--- src/rtl/pc_tx_arbiter_if.sv ---
// Bus bundle between the upstream word sources, the arbiter and the PC TX FIFO write port.
// The master modport is the arbiter's view; the slave modport is the producer/FIFO side.
interface pc_tx_arbiter_if #(
    parameter int NUM_REQ = 4,
    parameter int ID_W    = 3
);
    logic [NUM_REQ-1:0]    i_req;
    logic [NUM_REQ*32-1:0] i_req_word;
    logic [NUM_REQ-1:0]    o_ack;
    logic [31:0]           o_fifo_word_data;
    logic                  o_fifo_wr;
    logic                  i_fifo_full;
    logic [ID_W-1:0]       o_grant_id;
    logic                  o_busy;

    modport master (
        input  i_req,
        input  i_req_word,
        input  i_fifo_full,
        output o_ack,
        output o_fifo_word_data,
        output o_fifo_wr,
        output o_grant_id,
        output o_busy
    );

    modport slave (
        output i_req,
        output i_req_word,
        output i_fifo_full,
        input  o_ack,
        input  o_fifo_word_data,
        input  o_fifo_wr,
        input  o_grant_id,
        input  o_busy
    );
endinterface

--- src/rtl/pc_tx_arbiter.sv ---
// Round-robin arbiter feeding the PC TX word FIFO: one word per two cycles, bursts of up to MAX_BURST.
// Optional header word per new grant when PC_TX_ARB_HDR_EN is defined.
module pc_tx_arbiter #(
    parameter int NUM_REQ   = 4,
    parameter int MAX_BURST = 4,
    parameter int ID_W      = 3
) (
    input  logic           i_clock,
    input  logic           i_reset_n,
    pc_tx_arbiter_if.master bus
);

    typedef enum logic [1:0] {
        IDLE = 2'd0,
        SEND = 2'd1,
        GAP  = 2'd2
    } state_t;

    state_t             state_q, state_d;
    logic [31:0]        data_q, data_d;
    logic [NUM_REQ-1:0] ack_q, ack_d;
    logic               wr_q, wr_d;
    logic [ID_W-1:0]    grant_q, grant_d;
    logic [ID_W-1:0]    last_q, last_d;
    logic [7:0]         cnt_q, cnt_d;
`ifdef PC_TX_ARB_HDR_EN
    logic               hdr_pend_q, hdr_pend_d;
`endif

    logic [31:0]        word_s [NUM_REQ];
    logic [ID_W-1:0]    cand_s [NUM_REQ];
    logic [NUM_REQ-1:0] hit_s;
    logic               arb_found;
    logic [ID_W-1:0]    arb_idx;
    logic [31:0]        arb_word;
    logic [31:0]        cont_word;
    logic               cont_req;
    logic               new_grant;
    logic               cont_grant;

    // cand_s[gi] is the requester index at search offset gi+1 from the last grant
    for (genvar gi = 0; gi < NUM_REQ; gi++) begin : g_req
        logic [ID_W:0] sum_s;
        assign word_s[gi] = bus.i_req_word[32*gi +: 32];
        assign sum_s      = {1'b0, last_q} + (ID_W+1)'(gi + 1);
        assign cand_s[gi] = (sum_s >= (ID_W+1)'(NUM_REQ)) ? ID_W'(sum_s - (ID_W+1)'(NUM_REQ))
                                                          : sum_s[ID_W-1:0];
        assign hit_s[gi]  = |(bus.i_req & (NUM_REQ'(1) << cand_s[gi]));
    end

    always_comb begin
        arb_found = 1'b0;
        arb_idx   = '0;
        for (int i = NUM_REQ - 1; i >= 0; i--) begin
            if (hit_s[i]) begin
                arb_found = 1'b1;
                arb_idx   = cand_s[i];
            end
        end
    end

    always_comb begin
        arb_word  = '0;
        cont_word = '0;
        for (int i = 0; i < NUM_REQ; i++) begin
            if (arb_idx == ID_W'(i)) arb_word = word_s[i];
            if (grant_q == ID_W'(i)) cont_word = word_s[i];
        end
    end

    assign cont_req = |(bus.i_req & (NUM_REQ'(1) << grant_q));

    // Full and requests are only looked at in IDLE/GAP, so a committed SEND always completes
    always_comb begin
        state_d    = state_q;
        data_d     = data_q;
        ack_d      = '0;
        wr_d       = 1'b0;
        grant_d    = grant_q;
        last_d     = last_q;
        cnt_d      = cnt_q;
        new_grant  = 1'b0;
        cont_grant = 1'b0;
`ifdef PC_TX_ARB_HDR_EN
        hdr_pend_d = hdr_pend_q;
`endif
        unique case (state_q)
            IDLE: begin
                if (!bus.i_fifo_full && arb_found) new_grant = 1'b1;
            end
            SEND: begin
                state_d = GAP;
            end
            GAP: begin
`ifdef PC_TX_ARB_HDR_EN
                if (hdr_pend_q) begin
                    if (bus.i_fifo_full) begin
                        state_d = GAP;
                    end else if (cont_req) begin
                        cont_grant = 1'b1;
                    end else begin
                        hdr_pend_d = 1'b0;
                        if (arb_found) new_grant = 1'b1;
                        else           state_d = IDLE;
                    end
                end else
`endif
                if (cont_req && !bus.i_fifo_full && (cnt_q < 8'(MAX_BURST))) begin
                    cont_grant = 1'b1;
                end else if (!bus.i_fifo_full && arb_found) begin
                    new_grant = 1'b1;
                end else begin
                    state_d = IDLE;
                end
            end
            default: begin
                state_d = IDLE;
            end
        endcase

        if (new_grant) begin
            state_d = SEND;
            wr_d    = 1'b1;
            grant_d = arb_idx;
            last_d  = arb_idx;
`ifdef PC_TX_ARB_HDR_EN
            data_d     = 32'hA500_0000 | (32'(arb_idx) << 16);
            cnt_d      = 8'd0;
            hdr_pend_d = 1'b1;
`else
            data_d  = arb_word;
            ack_d   = NUM_REQ'(1) << arb_idx;
            cnt_d   = 8'd1;
`endif
        end

        if (cont_grant) begin
            state_d = SEND;
            wr_d    = 1'b1;
            data_d  = cont_word;
            ack_d   = NUM_REQ'(1) << grant_q;
`ifdef PC_TX_ARB_HDR_EN
            cnt_d      = hdr_pend_q ? 8'd1 : cnt_q + 8'd1;
            hdr_pend_d = 1'b0;
`else
            cnt_d   = cnt_q + 8'd1;
`endif
        end
    end

    // last_q starts at NUM_REQ-1 so the first search begins at requester 0
    always_ff @(posedge i_clock or negedge i_reset_n) begin
        if (!i_reset_n) begin
            state_q    <= IDLE;
            data_q     <= '0;
            ack_q      <= '0;
            wr_q       <= 1'b0;
            grant_q    <= '0;
            last_q     <= ID_W'(NUM_REQ - 1);
            cnt_q      <= '0;
`ifdef PC_TX_ARB_HDR_EN
            hdr_pend_q <= 1'b0;
`endif
        end else begin
            state_q    <= state_d;
            data_q     <= data_d;
            ack_q      <= ack_d;
            wr_q       <= wr_d;
            grant_q    <= grant_d;
            last_q     <= last_d;
            cnt_q      <= cnt_d;
`ifdef PC_TX_ARB_HDR_EN
            hdr_pend_q <= hdr_pend_d;
`endif
        end
    end

    assign bus.o_ack            = ack_q;
    assign bus.o_fifo_wr        = wr_q;
    assign bus.o_fifo_word_data = data_q;
    assign bus.o_grant_id       = grant_q;
    assign bus.o_busy           = (state_q != IDLE);

endmodule
--- src/flat_wrapper.sv ---
// flat-port wrapper written by rule: the top's interface ports become plain ports
module pc_tx_arbiter_flat 
#(
    parameter int NUM_REQ   = 4,
    parameter int MAX_BURST = 4,
    parameter int ID_W      = 3
)
  (i_clock, i_reset_n, bus_i_req, bus_i_req_word, bus_i_fifo_full, bus_o_ack, bus_o_fifo_word_data, bus_o_fifo_wr, bus_o_grant_id, bus_o_busy);
  pc_tx_arbiter_if #(.NUM_REQ(NUM_REQ), .ID_W(ID_W)) bus_i ();
  input  logic i_clock;
  input  logic i_reset_n;
  input wire logic [$bits(bus_i.i_req)-1:0] bus_i_req;
  input wire logic [$bits(bus_i.i_req_word)-1:0] bus_i_req_word;
  input wire logic [$bits(bus_i.i_fifo_full)-1:0] bus_i_fifo_full;
  output wire logic [$bits(bus_i.o_ack)-1:0] bus_o_ack;
  output wire logic [$bits(bus_i.o_fifo_word_data)-1:0] bus_o_fifo_word_data;
  output wire logic [$bits(bus_i.o_fifo_wr)-1:0] bus_o_fifo_wr;
  output wire logic [$bits(bus_i.o_grant_id)-1:0] bus_o_grant_id;
  output wire logic [$bits(bus_i.o_busy)-1:0] bus_o_busy;
  assign bus_i.i_req = bus_i_req;
  assign bus_i.i_req_word = bus_i_req_word;
  assign bus_i.i_fifo_full = bus_i_fifo_full;
  assign bus_o_ack = bus_i.o_ack;
  assign bus_o_fifo_word_data = bus_i.o_fifo_word_data;
  assign bus_o_fifo_wr = bus_i.o_fifo_wr;
  assign bus_o_grant_id = bus_i.o_grant_id;
  assign bus_o_busy = bus_i.o_busy;
  pc_tx_arbiter #(.NUM_REQ(NUM_REQ), .MAX_BURST(MAX_BURST), .ID_W(ID_W)) u_core (.i_clock(i_clock), .i_reset_n(i_reset_n), .bus(bus_i));
endmodule
--- config.mk ---
export PLATFORM = ihp-sg13g2
export DESIGN_NAME = pc_tx_arbiter_flat
export DESIGN_NICKNAME = d
export VERILOG_FILES = /design/src/rtl/pc_tx_arbiter_if.sv /design/src/rtl/pc_tx_arbiter.sv /design/src/flat_wrapper.sv
export SDC_FILE = /design/constraint.sdc
export NUM_CORES = 1
export LEC_CHECK = 0
export BUFFER_PORTS_ARGS = -buffer_cell sg13g2_buf_2
export CELL_PAD_IN_SITES_DETAIL_PLACEMENT = 1
export CELL_PAD_IN_SITES_GLOBAL_PLACEMENT = 1
export CORE_ASPECT_RATIO = 2
export CORE_UTILIZATION = 43
export CTS_BUF_LIST = sg13g2_buf_4
export DETAILED_ROUTE_END_ITERATION = 16
export PLACE_DENSITY = 0.95
export SLEW_MARGIN = 20
export SYNTH_ARGS = -nofsm -noshare
export SYNTH_HDL_FRONTEND = slang
export SYNTH_SLANG_ARGS = --single-unit
--- constraint.sdc ---
create_clock -name i_clock -period 1.7 [get_ports i_clock]
set_input_delay 0.34 -clock i_clock [delete_from_list [all_inputs] [get_ports i_clock]]
set_output_delay 0.34 -clock i_clock [all_outputs]
set_load 0.02 [all_outputs]
==> results of run 1 <==
-- metal layers --
layer	part of all wire (%)	vias to the layer above	GRT usage, %	wire length (um)
Metal1	-	1721	-	-
Metal2	62	1667	30.6	12000
Metal3	35	114	11.9	6750
Metal4	3.8	0	0.593	734
Metal5	0	-	0	0
-- logic make-up (layout without fill, tap and decap cells) --
group | Yosys count | after routing
and+or+nand+nor | 97 | 97
muxes | 67 | 67
AOI/OAI and AO/OA | 61 | 61
DFF | 46 | 46
buffers and inverters | 41 | 249
other | 1 | 1
-- power groups by stage --
stage | combinational (mW) | sequential (mW) | clock [mW]
floorplan | 1.83 | 2.22 | 0
global placement | 2.47 | 2.08 | 0
detailed placement | 2.57 | 2.10 | 0
CTS | 2.58 | 2.08 | 0.458
global route | 2.72 | 2.11 | 0.494
finish | 2.58 | 2.08 | 0.446
-- area by class of cell --
type,count,share of cell area [%]
tie cells,1,0.0870
clock buffers,9,1.57
inverters,9,0.609
clock inverters,2,0.130
flip-flops and latches,46,27.0
multi-input cells,225,46.3
repair buffers,229,24.3
-- final timing paths --
path / endpoint
max: u_core.bus.o_fifo_word_data[6]$_DFFE_PN0P_
max reg2reg: u_core.bus.o_fifo_word_data[6]$_DFFE_PN0P_
min reg2reg: u_core.state_q[1]$_DFFE_PN0P_
min in group asynchronous: u_core.state_q[0]$_DFFE_PN0P_
min: u_core.state_q[1]$_DFFE_PN0P_
max in group asynchronous: u_core.bus.o_fifo_word_data[0]$_DFFE_PN0P_
-- flip-flops by register name, indices dropped and copies added (netlist names) --
register,count
u_core.bus.o_fifo_word_data,32
u_core.bus.o_ack,4
u_core.cnt_q,3
u_core.bus.o_grant_id,2
u_core.last_q,2
u_core.state_q,2
u_core.bus.o_fifo_wr,1
-- synth_stat cells --
library cell / count / area share [%]
nand2_1: 71 / 7.7
mux4_1: 61 / 35
dfrbpq_1: 46 / 34
a22oi_1: 30 / 4.9
o21ai_1: 13 / 1.8
buf_2: 10 / 1.4
buf_1: 8 / 0.87
buf_8: 8 / 2.8
inv_1: 8 / 0.65
a21o_1: 7 / 1.3
a21oi_1: 6 / 0.82
mux2_1: 6 / 1.6
nand2b_1: 6 / 0.82
a221oi_1: 5 / 1.1
buf_4: 4 / 0.87
nor2_1: 4 / 0.44
nor2_2: 4 / 0.65
nor2b_1: 3 / 0.41
and2_1: 2 / 0.27
buf_16: 2 / 1.4
and4_1: 1 / 0.22
inv_2: 1 / 0.11
nand2b_2: 1 / 0.22
nand3_1: 1 / 0.14
nor2b_2: 1 / 0.19
nor4_1: 1 / 0.16
or2_1: 1 / 0.14
or3_1: 1 / 0.19
tielo: 1 / 0.11
-- critical path, cell delays in order, from the launching register on --
cell,delay [ps]
dfrbpq_1,230
buf_1,140
nor2_2,80
a21oi_1,50
o21ai_1,180
buf_4,200
buf_4,190
mux4_1,260
nand2_1,50
nand2_1,60
-- stage by stage --
step	setup slack, ps	hold slack (ps)
floorplan	420	239
finish	136	265
global route	42.5	281
detailed placement	39.7	252
global placement	101	252
CTS	157	268
==> impl_results.md, run 1 <==
- Worst R2R Setup Slack: 140 ps
- RSZ-0062 raised after global routing: false
- Max Slew Vio Count: 0
- WL/cell: 37.3 um
- Largest family of logic cells by synthesized area: multiplexers
- Worst r2r path cells: 9
- Complex-gate fraction of the synthesized area: 9.90%
- Detail-routed via count per cell: 6.72
- Leakage: 428 nW
- Combinational share of power: 50.5%
- Final period util: 92.0%
- Initial antenna violation count: 0
- Die area: 26000 um2
- Multi-input logic area: 3860 um2
- Average size of a mapped cell: 21.3 um2
- # H-tree levels: 3
- YS warnings: 1
- Setup Fix Bufs, Post-CTS: 0
- Outcome: finished clean
- I/O Buffers: 174
- Cell count after synthesis: 313
- Clock Skew: 9.06 ps
- CTS root buffer: buf_4
- #FFs+latches synth: 46
- Ant. Diodes: 0
- WS Path Type: reg -> reg
- Final GP Congestion: 0.586
- Pwr/cell area: 611 nW/um2
- Post-synthesis sequential area ratio: 33.8%
- Post-CTS sizing: 0
- Final ANT Viol Nets: 0
- Total GRT Usage: 10.1%
- Crit Path Max Fanout: 8
- Register area: 2250 um2
- Final Instance Area: 8340 um2
- # rows: 46
- GRT overflow: 0
- Layout Cells excl Fill: 521
- Crit path time final: 1560 ps
- VDD IR max: 0.00943 V
- Setup crit start: u_core.last_q[1]$_DFFE_PN1P_
- TritonCTS clock tree: done
- Clock Path Buffers: 2
- WP data required: 1820 ps
- # Taps: 0
- Net Sw Frac: 29.8%
- DP HPWL: 16700 um
- Chip height: 211 um
- Number of buffers inserted by hold repair at cts: 0
- Drt first-iter violations: 240
- Largest net degree at the start of global routing: 9
- Post-synthesis mux area share: 36.5%
- P_sw: 1.52 mW
- Worst-margin pin slew: 399 ps
- Cell Area, Synth: 6660 um2
- Finish-stage setup viols: 0
- Core Area: 15200 um2
- # IOs: 176
- Crit path arrival time: 1680 ps
- Crit start category: flip-flop
- Min-delay src: u_core.state_q[1]$_DFFE_PN0P_
- Fill cell count: 1030
- # DRC: 0
- Max Freq: 0.639 GHz
- Layout Utilization: 54.9%
- Most common cell after layout, fill and taps aside: buf_2
- Number of buffers created by CTS: 9
- Post-place instance area: 8200 um2
- Fin. Hold Viols: 0
- Max-fanout violation count: 0
- CP Capture Type: flip-flop
- Rel. slew slack: 84.1%
- Int Pwr: 3.58 mW
- Drt total wl: 19500 um
- Max-Cap Viols: 0
- Final setup TNS: 0 ps
- Post-synthesis xor/xnor area fraction: 0%
- TritonRoute pass-1 iters: 4
- First-pass GRT wire length: 28400 um
- Clk network pwr share: 8.7%
- Synth unique cells: 29
- Vias in the first global route: 3584
- Initial cell density of the core: 43.9%
- Clock transition at the registers of the reported paths: 50 ps
- Power consumption: 5.10 mW
- Vias: 3502
- Most frequent cells in the layout: buf_2 (180), nand2_1 (71), mux4_1 (61)
- Fraction of layout cells with a size suffix above 1: 38.6%
- Area grow syn2layout: 25.2%
- Syn Nets: 448
- Worst min path class: reg -> reg
- Sequential share of power: 40.7%
- Die extent in x: 123 um
- Hold path depth: 1
- Worst skew pair latency: 240 ps
- Simple-gate share of the synthesized area: 11.6%
- Reg-to-Reg Start: u_core.last_q[1]$_DFFE_PN1P_
- Clock sink total: 46
- Final net count: 656
- Dpl cells: 510
Note: power is estimated with default switching activity, not from simulation.
==> run 2: changes to the inputs <==
--- a/config.mk
+++ b/config.mk
@@ -9,6 +9,7 @@
 export CELL_PAD_IN_SITES_DETAIL_PLACEMENT = 1
 export CELL_PAD_IN_SITES_GLOBAL_PLACEMENT = 1
 export CORE_ASPECT_RATIO = 2
+export CORE_MARGIN = 22
 export CORE_UTILIZATION = 43
 export CTS_BUF_LIST = sg13g2_buf_4
 export DETAILED_ROUTE_END_ITERATION = 16
==> constraint.sdc (replaced) <==
create_clock -name i_clock -period 1.83 [get_ports i_clock]
set_input_delay 0.366 -clock i_clock [delete_from_list [all_inputs] [get_ports i_clock]]
set_output_delay 0.366 -clock i_clock [all_outputs]
set_load 0.02 [all_outputs]
==> run 2 against run 1 <==
Design area about the same. Critical path type unchanged. Via count up 4.1%. Flip-flop and latch count is the same. Largest power group unchanged. Total power is 7.0% lower.
==> impl_results.md, run 2 (synthesis gave the netlist of run 1 again) <==
- Fraction of layout cells with a size suffix above 1: 39.0% (was 38.6%)
- Die area: 29000 um2 (was 26000 um2)
- WP buf/inv: 1 (was 3)
- Multi-input logic area: 3860 um2 (unchanged)
- # Taps: 0 (unchanged)
- Setup Fix Bufs, Post-CTS: 0 (unchanged)
- Min-delay src: u_core.state_q[1]$_DFFE_PN0P_ (unchanged)
- Final ANT Viol Nets: 0 (unchanged)
- Area grow syn2layout: 25.3% (was 25.2%)
- Post-CTS sizing: 0 (unchanged)
- Total GRT Usage: 9.68% (was 10.1%)
- Largest net degree at the start of global routing: 9 (unchanged)
- Worst flop-to-flop path endpoint: u_core.bus.o_fifo_word_data[1]$_DFFE_PN0P_ (was u_core.bus.o_fifo_word_data[6]$_DFFE_PN0P_)
- CP max stage delay: 340 ps (was 260 ps)
- Detail-routed via count per cell: 7.01 (was 6.72)
- TritonCTS clock tree: done (unchanged)
- Max reg flops: 32 (unchanged)
- Outcome: finished clean (unchanged)
- Final GP Congestion: 0.606 (was 0.586)
- Ant. Diodes: 0 (unchanged)
- Core Area: 15300 um2 (was 15200 um2)
- Vias: 3647 (was 3502)
- Number of buffers inserted by hold repair at cts: 0 (unchanged)
- Fill cell count: 1023 (was 1030)
- First-pass GRT wire length: 29800 um (was 28400 um)
- Initial antenna violation count: 0 (unchanged)
- Crit path time final: 1590 ps (was 1560 ps)
- VDD IR max: 0.00550 V (was 0.00943 V)
- Crit-path leading delay family: simple AND/OR/NAND/NOR gates (was buffers and inverters)
- Crit path arrival time: 1710 ps (was 1680 ps)
- Worst skew pair latency: 240 ps (about the same)
- Crit start category: flip-flop (unchanged)
- Max-fanout violation count: 0 (unchanged)
- Final setup TNS: 0 ps (unchanged)
- CTS root buffer: buf_4 (unchanged)
- CP max stage cell: dfrbpq_1 (was mux4_1)
- Worst-margin pin slew: 294 ps (was 399 ps)
- RSZ-0062 raised after global routing: false (unchanged)
- # H-tree levels: 3 (unchanged)
- Worst r2r path cells: 6 (was 9)
- Clock sink total: 46 (unchanged)
- Final period util: 86.7% (was 92.0%)
- Drt first-iter violations: 247 (was 240)
- Most frequent cells in the layout: buf_2 (184), nand2_1 (71), mux4_1 (61) (was buf_2 (180), nand2_1 (71), mux4_1 (61))
- Number of buffers created by CTS: 9 (unchanged)
- Worst R2R Setup Slack: 240 ps (was 140 ps)
- Rel. slew slack: 88.3% (was 84.1%)
- CP Capture Type: flip-flop (unchanged)
- Final net count: 655 (was 656)
- Hold path depth: 1 (unchanged)
- Power consumption: 4.74 mW (was 5.10 mW)
- Crit Path Max Fanout: 8 (unchanged)
- Max-Cap Viols: 0 (unchanged)
- Clock Path Buffers: 2 (unchanged)
- Reg-to-Reg Start: u_core.bus.o_grant_id[1]$_DFFE_PN0P_ (was u_core.last_q[1]$_DFFE_PN1P_)
- Clock Skew: 9.37 ps (was 9.06 ps)
- Chip height: 220 um (was 211 um)
- Most common cell after layout, fill and taps aside: buf_2 (unchanged)
- Hold Path Sink: u_core.state_q[1]$_DFFE_PN0P_ (unchanged)
- Worst path cell trace: mux4_1 > and4_1 > nor2_2 > buf_1 > nand2_1 > nand2_1 (was buf_1 > nor2_2 > a21oi_1 > o21ai_1 > buf_4 > buf_4 > mux4_1 > nand2_1 > nand2_1)
- Register area: 2250 um2 (unchanged)
- Leakage: 437 nW (was 428 nW)
- # rows: 46 (unchanged)
- Die extent in x: 132 um (was 123 um)
- GRT overflow: 0 (unchanged)
- WS Path Type: reg -> reg (unchanged)
- Clock transition at the registers of the reported paths: 50 ps (about the same)
- WL/cell: 39.7 um (was 37.3 um)
- Pwr/cell area: 568 nW/um2 (was 611 nW/um2)
- # IOs: 176 (unchanged)
- TritonRoute pass-1 iters: 6 (was 4)
- Drt total wl: 20600 um (was 19500 um)
- Worst min path class: reg -> reg (unchanged)
- Max Freq: 0.630 GHz (was 0.639 GHz)
- # DRC: 0 (unchanged)
- WP data required: 1950 ps (was 1820 ps)
- Max Slew Vio Count: 0 (unchanged)
- Worst path most repeated cell: nand2_1
- DP HPWL: 17800 um (was 16700 um)
- Fin. Hold Viols: 0 (unchanged)
- Initial cell density of the core: 43.6% (was 43.9%)
- I/O Buffers: 174 (unchanged)
- Vias in the first global route: 3621 (was 3584)
- Finish-stage setup viols: 0 (unchanged)
[run 2: worst max path at each step]
stage | start | endpoint | depth (start not counted)
after floorplan | bus_i_req[3] | u_core.bus.o_fifo_word_data[4]$_DFFE_PN0P_ | 9
after global placement | bus_i_req[1] | u_core.bus.o_fifo_word_data[29]$_DFFE_PN0P_ | 7
after detailed placement | bus_i_req[1] | u_core.bus.o_fifo_word_data[0]$_DFFE_PN0P_ | 7
after CTS | u_core.bus.o_grant_id[1]$_DFFE_PN0P_ | u_core.bus.o_fifo_word_data[1]$_DFFE_PN0P_ | 6
after global routing | u_core.bus.o_grant_id[1]$_DFFE_PN0P_ | u_core.bus.o_fifo_word_data[1]$_DFFE_PN0P_ | 6
final | u_core.bus.o_grant_id[1]$_DFFE_PN0P_ | u_core.bus.o_fifo_word_data[1]$_DFFE_PN0P_ | 6
[run 2: power breakdown]
part           internal [mW]  switching [mW]  total (mW)
Combinational           1.36            1.03        2.39
Clock                  0.184           0.223       0.407
Sequential              1.79           0.154        1.94
Total                   3.33            1.41        4.74
[run 2: per-layer routing]
metal	track usage (%)	share of wire, %	routed length (um)
Metal4	0.971	6.7	1390
Metal5	0	0	0
Metal2	28.1	56	11500
Metal3	11.9	38	7780
[run 2: per-stage QoR]
step	worst slack (ps)	utilization, %	area (um2)	std cells	hold WS (ps)
after global placement	218	53.7	8200	509	250
after global routing	165	54.6	8350	520	288
after detailed placement	156	53.7	8200	509	257
after floorplan	524	-	6660	313	239
final	244	54.6	8350	520	270
after CTS	234	54.6	8350	520	270
[run 2: worst reg2reg max path, stage delays in order, from the launching register on]
cell and delay (ps):
dfrbpq_1 340, mux4_1 300, and4_1 200, nor2_2 220, buf_1 230, nand2_1 120
nand2_1 60
[run 2: cell type report]
class,count,area share (%)
Inverter,9,0.609
Multi-Input combinational cell,225,46.3
Tie cell,1,0.0870
Clock buffer,9,1.57
Sequential cell,46,27.0
Timing Repair Buffer,228,24.3
Clock inverter,2,0.130
==> run 3: changes to the inputs <==
--- a/config.mk
+++ b/config.mk
@@ -13,7 +13,7 @@
 export CORE_UTILIZATION = 43
 export CTS_BUF_LIST = sg13g2_buf_4
 export DETAILED_ROUTE_END_ITERATION = 16
-export PLACE_DENSITY = 0.95
+export PLACE_DENSITY_LB_ADDON = 0.3
 export SLEW_MARGIN = 20
 export SYNTH_ARGS = -nofsm -noshare
 export SYNTH_HDL_FRONTEND = slang
==> run 3 against run 2 <==
Clock skew is 1.7 ps higher. Sequential power barely moved. Final cell count is 0.77% lower. Worst setup slack improved by 89 ps. Core utilization down 0.095 points. Global-route usage fell by 0.49 points. Register-to-register slack gained 90 ps. Flip-flop and latch count unchanged. Critical path type unchanged. Critical endpoint is now u_core.bus.o_fifo_word_data[26]$_DFFE_PN0P_. Highest routed layer is now Metal5.
==> impl_results.md, run 3 (synthesis gave the netlist of run 1 again) <==
- Initial antenna violation count: 0 (unchanged)
- # IOs: 176 (unchanged)
- Chip height: 220 um (unchanged)
- Worst path cell trace: buf_1 > mux2_1 > a22oi_1 > o21ai_1 > buf_2 > buf_2 > mux4_1 > nand2_1 > nand2_1 (was mux4_1 > and4_1 > nor2_2 > buf_1 > nand2_1 > nand2_1)
- Max reg flops: 32 (unchanged)
- Fraction of layout cells with a size suffix above 1: 40.3% (was 39.0%)
- Final net count: 651 (was 655)
- WL/cell: 37.9 um (was 39.7 um)
- CTS root buffer: buf_4 (unchanged)
- Worst-margin pin slew: 302 ps (was 294 ps)
- CP max stage cell: dfrbpq_1 (unchanged)
- Die extent in x: 132 um (unchanged)
- TritonCTS clock tree: done (unchanged)
- # rows: 46 (unchanged)
- Detail-routed via count per cell: 6.64 (was 7.01)
- Power consumption: 4.70 mW (was 4.74 mW)
- Min-delay src: u_core.state_q[1]$_DFFE_PN0P_ (unchanged)
- Final period util: 81.8% (was 86.7%)
- Max-Cap Viols: 0 (unchanged)
- WP data required: 1950 ps (about the same)
- Crit start category: flip-flop (unchanged)
- Initial cell density of the core: 43.6% (unchanged)
- Worst skew pair latency: 250 ps (was 240 ps)
- Clock Skew: 11.1 ps (was 9.37 ps)
- Die area: 29000 um2 (unchanged)
- Net Sw Frac: 29.3% (was 29.7%)
- Fill cell count: 1004 (was 1023)
- Crit path arrival time: 1620 ps (was 1710 ps)
- Area grow syn2layout: 25.1% (was 25.3%)
- Reg-to-Reg Start: u_core.last_q[1]$_DFFE_PN1P_ (was u_core.bus.o_grant_id[1]$_DFFE_PN0P_)
- Max Freq: 0.668 GHz (was 0.630 GHz)
- DP HPWL: 16900 um (was 17800 um)
- Crit path time final: 1500 ps (was 1590 ps)
- Rel. slew slack: 87.9% (was 88.3%)
- Worst R2R Setup Slack: 330 ps (was 240 ps)
- Finish-stage setup viols: 0 (unchanged)
- WP buf/inv: 3 (was 1)
- Worst r2r path cells: 9 (was 6)
- First-pass GRT wire length: 28600 um (was 29800 um)
- Metal4 routed WL: 473 um (was 1390 um)
- Routed length on Metal3: 7380 um (was 7780 um)
- Top Layer Used: Metal5 (was Metal4)
- # H-tree levels: 3 (unchanged)
- Final setup TNS: 0 ps (unchanged)
- RSZ-0062 raised after global routing: false (unchanged)
- Vias: 3428 (was 3647)
- # Taps: 0 (unchanged)
- Core Area: 15300 um2 (unchanged)
- I/O Buffers: 174 (unchanged)
- Clock sink total: 46 (unchanged)
- # DRC: 0 (unchanged)
- Drt first-iter violations: 226 (was 247)
- Number of buffers created by CTS: 9 (unchanged)
- Total GRT Usage: 9.19% (was 9.68%)
- Fin. Hold Viols: 0 (unchanged)
- Post-CTS sizing: 0 (unchanged)
- Worst flop-to-flop path endpoint: u_core.bus.o_fifo_word_data[26]$_DFFE_PN0P_ (was u_core.bus.o_fifo_word_data[1]$_DFFE_PN0P_)
- Combinational share of power: 50.2% (was 50.4%)
- Hold path depth: 1 (unchanged)
- CP max stage delay: 220 ps (was 340 ps)
- GRT overflow: 0 (unchanged)
- Pwr/cell area: 564 nW/um2 (was 568 nW/um2)
- Largest net degree at the start of global routing: 9 (unchanged)
- Crit-path leading delay family: buffers and inverters (was simple AND/OR/NAND/NOR gates)
- CP Capture Type: flip-flop (unchanged)
- Vias in the first global route: 3629 (was 3621)
- Setup Fix Bufs, Post-CTS: 0 (unchanged)
- P_sw: 1.38 mW (was 1.41 mW)
- Crit Path Max Fanout: 8 (unchanged)
- Sequential share of power: 41.0% (about the same)
- Clock Path Buffers: 2 (unchanged)
- Layout Utilization: 54.5% (was 54.6%)
- Ant. Diodes: 0 (unchanged)
- Most common cell after layout, fill and taps aside: buf_2 (unchanged)
- Worst min path class: reg -> reg (unchanged)
- Clk network pwr share: 8.8% (was 8.6%)
- Most frequent cells in the layout: buf_2 (188), nand2_1 (71), mux4_1 (61) (was buf_2 (184), nand2_1 (71), mux4_1 (61))
- Hold Path Sink: u_core.state_q[1]$_DFFE_PN0P_ (unchanged)
- VDD IR max: 0.00611 V (was 0.00550 V)
- WS Path Type: reg -> reg (unchanged)
- Int Pwr: 3.32 mW (was 3.33 mW)
- Final GP Congestion: 0.601 (was 0.606)
- Clock transition at the registers of the reported paths: 40 ps (was 50 ps)
- Max Slew Vio Count: 0 (unchanged)
- Leakage: 444 nW (was 437 nW)
- Drt total wl: 19600 um (was 20600 um)
- Final ANT Viol Nets: 0 (unchanged)
- Max-fanout violation count: 0 (unchanged)
- Routed Metal2 length: 11700 um (was 11500 um)
- Number of buffers inserted by hold repair at cts: 0 (unchanged)
- Outcome: finished clean (unchanged)
- TritonRoute pass-1 iters: 4 (was 6)
-- run 3: changes by cell type in the layout (fill, tap and decap cells not counted) --
cell and delta:
buf_4 +1, buf_2 +4, buf_1 -9
-- run 3: worst max-delay path by stage --
stage / start / endpoint / depth (start not counted)
finish: u_core.last_q[1]$_DFFE_PN1P_ / u_core.bus.o_fifo_word_data[26]$_DFFE_PN0P_ / 9
global route: u_core.last_q[1]$_DFFE_PN1P_ / u_core.bus.o_fifo_word_data[26]$_DFFE_PN0P_ / 9
CTS: u_core.last_q[1]$_DFFE_PN1P_ / u_core.bus.o_fifo_word_data[4]$_DFFE_PN0P_ / 9
detailed placement: bus_i_req[0] / u_core.bus.o_fifo_word_data[3]$_DFFE_PN0P_ / 9
global placement: bus_i_req[3] / u_core.bus.o_fifo_word_data[4]$_DFFE_PN0P_ / 9
floorplan: bus_i_req[3] / u_core.bus.o_fifo_word_data[4]$_DFFE_PN0P_ / 9
-- run 3: area by class of cell --
cell class	instances	area (um2)	area share (%)
clock buffer	9	131	1.57
clock inverter	2	10.9	0.131
inverter	9	50.8	0.610
multi-input combinational	225	3860	46.4
sequential	46	2250	27.0
tie	1	7.26	0.0871
timing repair buffer	224	2010	24.2
-- run 3: through the flow --
step	hold WS, ps	cell area (um2)	worst slack (ps)	cells
3_5_place_dp	257	8190	215	505
2_1_floorplan	239	6660	524	313
3_3_place_gp	252	8190	257	505
6_report	266	8330	333	516
5_1_grt	290	8330	242	516
4_1_cts	270	8330	368	516
-- run 3: power by group through the flow --
stage | Combinational (mW) | Sequential [mW] | Clock (mW)
after CTS | 2.37 | 1.93 | 0.423
after detailed placement | 2.37 | 1.95 | 0
final | 2.36 | 1.93 | 0.413
after global placement | 2.31 | 1.94 | 0
after global routing | 2.50 | 1.96 | 0.457
after floorplan | 1.70 | 2.06 | 0
-- run 3: routing by layer --
metal | track usage, % | vias to the layer above
Metal5 | 0 | -
Metal4 | 0.388 | 2
Metal3 | 11.8 | 72
Metal2 | 26.6 | 1640
Metal1 | - | 1714
-- run 3: worst reg2reg max path: cells and delay by family, from the launching register on --
family | cells | stage delay, ps
buf+inv | 3 | 480
mux | 2 | 350
flops | 1 | 220
compound gates | 2 | 220
simple gates | 2 | 100
